File: src/rtl/aes_key_expand.sv
// AES-128 key schedule: emits round keys 0..10 one per accepted handshake,
// computing each next key combinationally from the current one.
module aes_key_expand (
  input  logic         i_aes_key_expand_clk,
  input  logic         i_aes_key_expand_rst_n,
  input  logic         i_aes_key_expand_start,
  input  logic [127:0] i_aes_key_expand_key_in,
  input  logic         i_aes_key_expand_ready,
  output logic [127:0] o_aes_key_expand_round_key,
  output logic         o_aes_key_expand_valid,
  output logic [3:0]   o_aes_key_expand_round_num,
  output logic         o_aes_key_expand_busy,
  output logic         o_aes_key_expand_done
);

  typedef enum logic {IDLE, RUN} state_t;

  localparam logic [3:0] LAST_ROUND = 4'd10;

  // FIPS-197 S-box, byte 0x00 at the left (index 0) end.
  localparam logic [0:2047] SBOX = {
    128'h637c777bf26b6fc53001672bfed7ab76,
    128'hca82c97dfa5947f0add4a2af9ca472c0,
    128'hb7fd9326363ff7cc34a5e5f171d83115,
    128'h04c723c31896059a071280e2eb27b275,
    128'h09832c1a1b6e5aa0523bd6b329e32f84,
    128'h53d100ed20fcb15b6acbbe394a4c58cf,
    128'hd0efaafb434d338545f9027f503c9fa8,
    128'h51a3408f929d38f5bcb6da2110fff3d2,
    128'hcd0c13ec5f974417c4a77e3d645d1973,
    128'h60814fdc222a908846eeb814de5e0bdb,
    128'he0323a0a4906245cc2d3ac629195e479,
    128'he7c8376d8dd54ea96c56f4ea657aae08,
    128'hba78252e1ca6b4c6e8dd741f4bbd8b8a,
    128'h703eb5664803f60e613557b986c11d9e,
    128'he1f8981169d98e949b1e87e9ce5528df,
    128'h8ca1890dbfe6426841992d0fb054bb16
  };

  function automatic logic [7:0] sbox(input logic [7:0] b);
    return SBOX[{b, 3'b000} +: 8];
  endfunction

  function automatic logic [31:0] sub_word(input logic [31:0] w);
    return {sbox(w[31:24]), sbox(w[23:16]), sbox(w[15:8]), sbox(w[7:0])};
  endfunction

  function automatic logic [31:0] rot_word(input logic [31:0] w);
    return {w[23:0], w[31:24]};
  endfunction

  function automatic logic [7:0] rcon(input logic [3:0] idx);
    logic [7:0] r;
    case (idx)
      4'd1:    r = 8'h01;
      4'd2:    r = 8'h02;
      4'd3:    r = 8'h04;
      4'd4:    r = 8'h08;
      4'd5:    r = 8'h10;
      4'd6:    r = 8'h20;
      4'd7:    r = 8'h40;
      4'd8:    r = 8'h80;
      4'd9:    r = 8'h1b;
      4'd10:   r = 8'h36;
      default: r = 8'h00;
    endcase
    return r;
  endfunction

  state_t         state, state_nxt;
  logic [127:0]   key_p1, key_nxt;
  logic [3:0]     num_p1, num_nxt;
  logic           vld_p1, vld_nxt;
  logic           busy_p1, busy_nxt;
  logic           done_p1, done_nxt;
  logic           hs;
  logic [31:0]    w0, w1, w2, w3, temp;
  logic [31:0]    n0, n1, n2, n3;

  assign hs = vld_p1 & i_aes_key_expand_ready;

  assign w0   = key_p1[127:96];
  assign w1   = key_p1[95:64];
  assign w2   = key_p1[63:32];
  assign w3   = key_p1[31:0];
  assign temp = sub_word(rot_word(w3)) ^ {rcon(num_p1 + 4'd1), 24'h0};
  assign n0   = w0 ^ temp;
  assign n1   = w1 ^ n0;
  assign n2   = w2 ^ n1;
  assign n3   = w3 ^ n2;

  always_ff @(posedge i_aes_key_expand_clk or negedge i_aes_key_expand_rst_n) begin
    if (!i_aes_key_expand_rst_n) begin
      state <= IDLE;
    end else begin
      state <= state_nxt;
    end
  end

  always_comb begin
    state_nxt = state;
    key_nxt   = key_p1;
    num_nxt   = num_p1;
    vld_nxt   = vld_p1;
    busy_nxt  = busy_p1;
    done_nxt  = 1'b0;
    case (state)
      IDLE: begin
        if (i_aes_key_expand_start) begin
          key_nxt   = i_aes_key_expand_key_in;
          num_nxt   = 4'd0;
          vld_nxt   = 1'b1;
          busy_nxt  = 1'b1;
          state_nxt = RUN;
        end
      end
      RUN: begin
        // start is deliberately not looked at here
        if (hs) begin
          if (num_p1 == LAST_ROUND) begin
            vld_nxt   = 1'b0;
            busy_nxt  = 1'b0;
            done_nxt  = 1'b1;
            state_nxt = IDLE;
          end else begin
            key_nxt = {n0, n1, n2, n3};
            num_nxt = num_p1 + 4'd1;
          end
        end
      end
      default: state_nxt = IDLE;
    endcase
  end

  // Output register stage
  always_ff @(posedge i_aes_key_expand_clk or negedge i_aes_key_expand_rst_n) begin
    if (!i_aes_key_expand_rst_n) begin
      key_p1  <= 128'h0;
      num_p1  <= 4'd0;
      vld_p1  <= 1'b0;
      busy_p1 <= 1'b0;
      done_p1 <= 1'b0;
    end else begin
      key_p1  <= key_nxt;
      num_p1  <= num_nxt;
      vld_p1  <= vld_nxt;
      busy_p1 <= busy_nxt;
      done_p1 <= done_nxt;
    end
  end

  assign o_aes_key_expand_round_key = key_p1;
  assign o_aes_key_expand_round_num = num_p1;
  assign o_aes_key_expand_valid     = vld_p1;
  assign o_aes_key_expand_busy      = busy_p1;
  assign o_aes_key_expand_done      = done_p1;

endmodule

File: config.mk
export PLATFORM = asap7
export DESIGN_NAME = aes_key_expand
export DESIGN_NICKNAME = d
export VERILOG_FILES = /design/src/rtl/aes_key_expand.sv
export SDC_FILE = /design/constraint.sdc
export NUM_CORES = 1
export LEC_CHECK = 0
export ABC_AREA = 0
export BUFFER_PORTS_ARGS = -buffer_cell BUFx2_ASAP7_75t_R
export CAP_MARGIN = 20
export CORE_ASPECT_RATIO = 1.2
export CORE_MARGIN = 1.5
export CORE_UTILIZATION = 27
export CORNER = BC
export CTS_CLUSTER_SIZE = 12
export DETAILED_ROUTE_END_ITERATION = 8
export GPL_TIMING_DRIVEN = 1
export PLACE_DENSITY = 0.56
export RECOVER_POWER = 100
export SLEW_MARGIN = 30
export SYNTH_ARGS = -nofsm -noshare
export SYNTH_HDL_FRONTEND = slang
export SYNTH_SLANG_ARGS = --single-unit
File: constraint.sdc
# times in ps, capacitances in fF
create_clock -name i_aes_key_expand_clk -period 320 [get_ports i_aes_key_expand_clk]
set_input_delay 48 -clock i_aes_key_expand_clk [delete_from_list [all_inputs] [get_ports i_aes_key_expand_clk]]
set_output_delay 48 -clock i_aes_key_expand_clk [all_outputs]
set_load 5 [all_outputs]
==> impl_metrics.tcl, run 1 <==
set metrics [dict create \
    outcome "complete, but fails checks" \
    violations "setup timing" \
    netlist_area_um2 401 \
    cts_buffers 17 \
    rsz0062_at_grt "yes" \
    worstPathArrival_ps 416 \
    worst-r2r-cell-count 6 \
    multi_input_area_um2 312 \
    die_h_um 45.2 \
    cts_max_level 4 \
    start_util 0.273 \
    clk_latency_ps 69 \
    rrSetupSlack_ps -34 \
    cap_violations 0 \
    hold_viol 0 \
    wl_m3_um 7790 \
    reg2reg_from "state" \
    synth-seq-cells 135 \
    layout.nets 4602 \
    area_delta_synth_final_pct 30.0 \
    drive_above_1_share 0.522 \
    worst-path-max-fanout 84 \
    async_flop_share 1.00 \
    rr_endpoint "o_aes_key_expand_round_key[11]" \
    grt_usage 0.109 \
    crit_type "reg -> reg" \
    routed_via_density 8.85 \
    start_kind "flop" \
    synthTopCellsByArea "DFFASRHQNx1 (13%), AO21x1 (8.5%), OA21x2 (6.5%)" \
    setup_viol 107 \
    cts_tree "built" \
    antenna_cells 0 \
    fp.dieW_um 38.2 \
    synth.distinct_cells 51 \
    drcViolationCount 0 \
    postRouteAntennaNets 0 \
    clockRootBuffer "BUFx8" \
    drt_wl_total_um 16600 \
    hold_start "i_aes_key_expand_key_in[37]" \
    synth_seq_area_share 0.128 \
    route.m4.wl_um 2890 \
    hold_class "in -> reg" \
    routabilityCongestion 0.653 \
    crit_path_top_delay_cell "BUFx2" \
    rows 155 \
    fmax_ghz 2.82 \
    setup_ws_ps -34.2 \
    max-clock-path-buffers 2 \
    required_ps 382 \
    ios 267 \
    endpoint_kind "flop" \
    port-buffer-count 266 \
    regArea_um2 51.2 \
    dr_total_vias 43100 \
    routedWlPerCell_um 3.42 \
    core_um2 1470 \
    hold_path_depth 3 \
    finClkSkew_ps 10.3 \
    worst_slew_pin_slew_ps 208 \
    hold-path-endpoint "o_aes_key_expand_round_key[37]" \
    pre_cts_ws_ps -18.1 \
    post-route-min-period_ps 354 \
    grt_overflow 0 \
    dr.pass1.iters 5 \
    maxSlewViolCount 0 \
    synth_top_cell_area_share 0.128 \
    synth_cells 3529 \
    wl_m2_um 5440 \
    critPathMaxStageDelay_ps 60 \
    dpl.hpwl_um 12500 \
    cp_cell_sequence "BUFx2 > BUFx6f > OR4x1 > OR3x1 > OA21x2 > AND4x1" \
    cts_sinks 135 \
    min_period_over_period 1.11 \
    ys.flop_type "DFFASRHQNx1" \
    fillers 6978 \
    yosysWarnings 1 \
    drt_iter0_drc 1329 \
    clkSlewWorstSetupHoldPaths_ps 12 \
    dieArea_um2 1730 \
    grt_start_max_net_pins 85 \
    synth_largest_area_cell "DFFASRHQNx1" \
    grt_pass1_wl_um 23100 \
    slew_headroom 0.351 \
    grt_pass1_vias 36000 \
    avgSynthCellArea_um2 0.114 \
]
layer usage:
layer	part of all wire	global-route usage	vias up
M1	-	-	15000
M2	0.33	0.246	23400
M3	0.47	0.212	4293
M4	0.17	0.0514	450
M5	0.030	0.0211	11
M6	0.00024	0	6
M7	0.00066	0.000477	-
Yosys cell counts, types with 97 or more instances:
library cell and n:
BUFx2 309, OA211x2 175, INVx1 158, AND3x1 142
AO21x1 389, DFFASRHQNx1 135, NAND2x1 252, AND2x2 181
OA21x2 255, AO32x1 98, BUFx3 100, OR3x1 227
NOR2x1 97
logic make-up after synthesis:
kind of cell,Yosys count,synth area share
AOI/OAI and AO/OA,1442,0.428
and+or+nand+nor,1196,0.278
buffers and inverters,613,0.109
xor gates and xnor gates,135,0.0545
DFF,135,0.128
adders and majority gates,7,0.00229
other,1,0.000109
stage by stage:
step	util	std cells	area [um2]	setup TNS (ps)	hold WS, ps
after floorplan	-	3663	407	0	31.1
after global placement	0.327	4642	480	-469	39.1
after detailed placement	0.327	4642	480	-586	39.4
after CTS	0.345	4786	508	-337	0.0438
after global routing	0.354	4871	521	-1715	1.79
final	0.354	4871	521	-1169	1.93
worst max-delay path by stage:
stage / startpoint / to / slack (ps)
6_report: state / o_aes_key_expand_round_key[11] / -34
5_1_grt: o_aes_key_expand_round_key[13] / o_aes_key_expand_round_key[80] / -27
4_1_cts: o_aes_key_expand_round_key[27] / o_aes_key_expand_round_key[1] / -13
3_5_place_dp: o_aes_key_expand_round_key[19] / o_aes_key_expand_round_key[94] / -18
3_3_place_gp: o_aes_key_expand_round_key[19] / o_aes_key_expand_round_key[29] / -15
2_1_floorplan: o_aes_key_expand_round_key[9] / o_aes_key_expand_round_key[80] / 2
state kept, by name, summed over array words and instances (netlist names):
name	cells
o_aes_key_expand_busy	1
o_aes_key_expand_done	1
o_aes_key_expand_round_key	128
o_aes_key_expand_round_num	4
state	1
cell usage in the layout, fill, tap and decap left out, drive strengths merged, types with 142 or more instances in the layout:
cell	Yosys	layout
AND2	183	183
AND3	142	142
AO21	389	389
BUF	442	1249
INV	171	177
NAND2	259	259
OA21	255	255
OA211	175	175
OR3	227	227
repair_timing:
action | in CTS | in global routing
pin swaps | 86 | 223
hold buffers | 41 | 7
resized for setup | 191 | 152
endpoints found under the setup margin | 97 | 112
setup buffers | 55 | 65
gates cloned | 17 | 17
hold endpoints to repair | 49 | 13
worst max-delay path, delay by kind of cell, from the launching register on:
family	cells	cell delay, ps
AND/OR/NAND/NOR	3	85
buffers and inverters	2	109
AO/OA/AOI/OAI	1	12
flip-flops	1	50
cell type report:
cell class                      count  area share
Inverter                          171      0.0156
Multi-Input combinational cell   2780       0.598
Tie cell                          135      0.0113
Tap cell                          388      0.0217
Timing Repair inverter              1    0.000112
Sequential cell                   135      0.0982
Clock inverter                     12     0.00548
Clock buffer                       20      0.0114
Timing Repair Buffer             1229       0.238
Power of run 1 is left out: the tool's default activity adds up to more than one toggle a clock period on the data nets, which glitch-free logic cannot reach.
==> inputs of run 2 (changes only) <==
CORE_UTILIZATION = 35   (was 27)
HOLD_SLACK_MARGIN = 12.0   (was not set)
PLACE_DENSITY = 0.65   (was 0.56)
==> impl_metrics.tcl, run 2 (same netlist as run 1, synthesis figures left out) <==
set metrics [dict create \
    outcome "complete, but fails checks" \
    violations "setup timing" \
    cp_cell_sequence "BUFx6f > BUFx12f > BUFx12f > OR4x1 > AO21x1 > AO31x2 > AO32x1 > AND3x1 > OR4x1 > BUFx6f > NAND2x1 > AND2x2 > OA222x2" \
    dieArea_um2 1360 \
    grt_pass1_wl_um 21900 \
    reg2reg_from "o_aes_key_expand_round_key[11]" \
    cts_sinks 135 \
    fp.dieW_um 33.9 \
    cts_tree "built" \
    routabilityCongestion 0.655 \
    fillers 5499 \
    final_common_cell "BUFx3" \
    rsz0062_at_grt "yes" \
    fin_setup_tns_ps -724 \
    clockRootBuffer "BUFx8" \
    hold-path-endpoint "o_aes_key_expand_round_key[36]" \
    dr.pass1.iters 5 \
    port-buffer-count 266 \
    slew_headroom 0.477 \
    worst-r2r-cell-count 13 \
    crit_path_top_delay_cell "DFFASRHQNx1" \
    grt_pass1_vias 36700 \
    path_buf_inv 4 \
    layout.nets 4707 \
    hold_viol 0 \
    max-clock-path-buffers 2 \
    worstPathArrival_ps 390 \
    endpoint_kind "flop" \
    die_h_um 40.1 \
    critPathMaxStageDelay_ps 52 \
    worst-path-max-fanout 7 \
    whs_ps 17.4 \
    routed_via_density 8.76 \
    antenna_cells 0 \
    required_ps 370 \
    worst_slew_pin_slew_ps 167 \
    design_area_um2 522 \
    grt_start_max_net_pins 84 \
    ios 267 \
    routedWlPerCell_um 3.10 \
    rows 136 \
    start_util 0.354 \
    min_period_over_period 1.06 \
    drcViolationCount 0 \
    core_um2 1130 \
    dr_total_vias 43200 \
    grt_usage 0.127 \
    setup_viol 85 \
    postRouteAntennaNets 0 \
    hold_class "in -> reg" \
    grt_overflow 0 \
    drive_above_1_share 0.530 \
    hold_start "i_aes_key_expand_key_in[36]" \
    fmax_ghz 2.93 \
    crit_type "reg -> reg" \
    area_delta_synth_final_pct 30.3 \
    rr_endpoint "o_aes_key_expand_round_key[85]" \
    post-route-min-period_ps 341 \
    layout_common_cells "BUFx3 (594), BUFx2 (475), AO21x1 (380)" \
    hold_path_depth 3 \
    largest_reg_flops 128 \
    clk_latency_ps 68 \
    cts_max_level 4 \
    rrSetupSlack_ps -21 \
    clkSlewWorstSetupHoldPaths_ps 14 \
    placed_area_um2 475 \
    crit_family "simple AND/OR/NAND/NOR gates" \
    start_kind "flop" \
    cap_violations 0 \
    dpl.hpwl_um 11200 \
    setup_ws_ps -20.8 \
    drt_wl_total_um 15300 \
    maxSlewViolCount 0 \
    cts_buffers 17 \
    drt_iter0_drc 1253 \
    finClkSkew_ps 8.56 \
]
## run 2: worst register-to-register path: cells and delay by family (launching register included)
family          cells  stage delay, ps
compound gates      4              88
buf+inv             4              77
flops               1              51
simple gates        5             106
## run 2: cell type report
| type | instances | area [um2] | share of cell area |
|---|---|---|---|
| Multi-Input combinational cell | 2780 | 311 | 0.596 |
| Timing Repair Buffer | 1335 | 128 | 0.245 |
| Sequential cell | 135 | 51.2 | 0.0980 |
| Tap cell | 341 | 9.94 | 0.0190 |
| Inverter | 171 | 7.98 | 0.0153 |
| Tie cell | 135 | 5.90 | 0.0113 |
| Clock buffer | 17 | 5.31 | 0.0102 |
| Clock inverter | 15 | 2.86 | 0.00547 |
## run 2: worst max path at each step
| stage | start | endpoint | slack, ps | depth (start not counted) |
|---|---|---|---|---|
| global placement | o_aes_key_expand_round_key[2] | o_aes_key_expand_round_key[78] | -21 | 12 |
| global route | o_aes_key_expand_round_key[11] | o_aes_key_expand_round_key[85] | -24 | 14 |
| floorplan | o_aes_key_expand_round_key[9] | o_aes_key_expand_round_key[80] | 2 | 12 |
| CTS | o_aes_key_expand_round_key[26] | o_aes_key_expand_round_key[71] | -15 | 13 |
| finish | o_aes_key_expand_round_key[11] | o_aes_key_expand_round_key[85] | -21 | 13 |
| detailed placement | o_aes_key_expand_round_key[2] | o_aes_key_expand_round_key[78] | -22 | 12 |
## run 2: repair_timing
action	CTS	global route
resized for setup	146	120
setup endpoints to repair	96	108
setup buffers	67	68
gates cloned	13	11
endpoints found under the hold margin	139	1
hold buffers	180	1
pin swaps	108	191
## run 2: metrics by stage
stage,instances,setup slack [ps],utilization
floorplan,3663,1.51,-
global placement,4561,-20.7,0.420
detailed placement,4562,-21.7,0.420
CTS,4854,-15.1,0.451
global route,4929,-24.5,0.461
finish,4929,-20.8,0.461
## run 2: per-layer routing
layer | wire length (um) | vias to the layer above | global-route usage
M1 | - | 15200 | -
M4 | 2760 | 436 | 0.0546
M6 | 7 | 6 | 0
M3 | 7210 | 4476 | 0.251
M7 | 6 | - | 0.000447
M5 | 485 | 14 | 0.0269
M2 | 4800 | 23100 | 0.288
Power of run 2 is left out for the same reason.
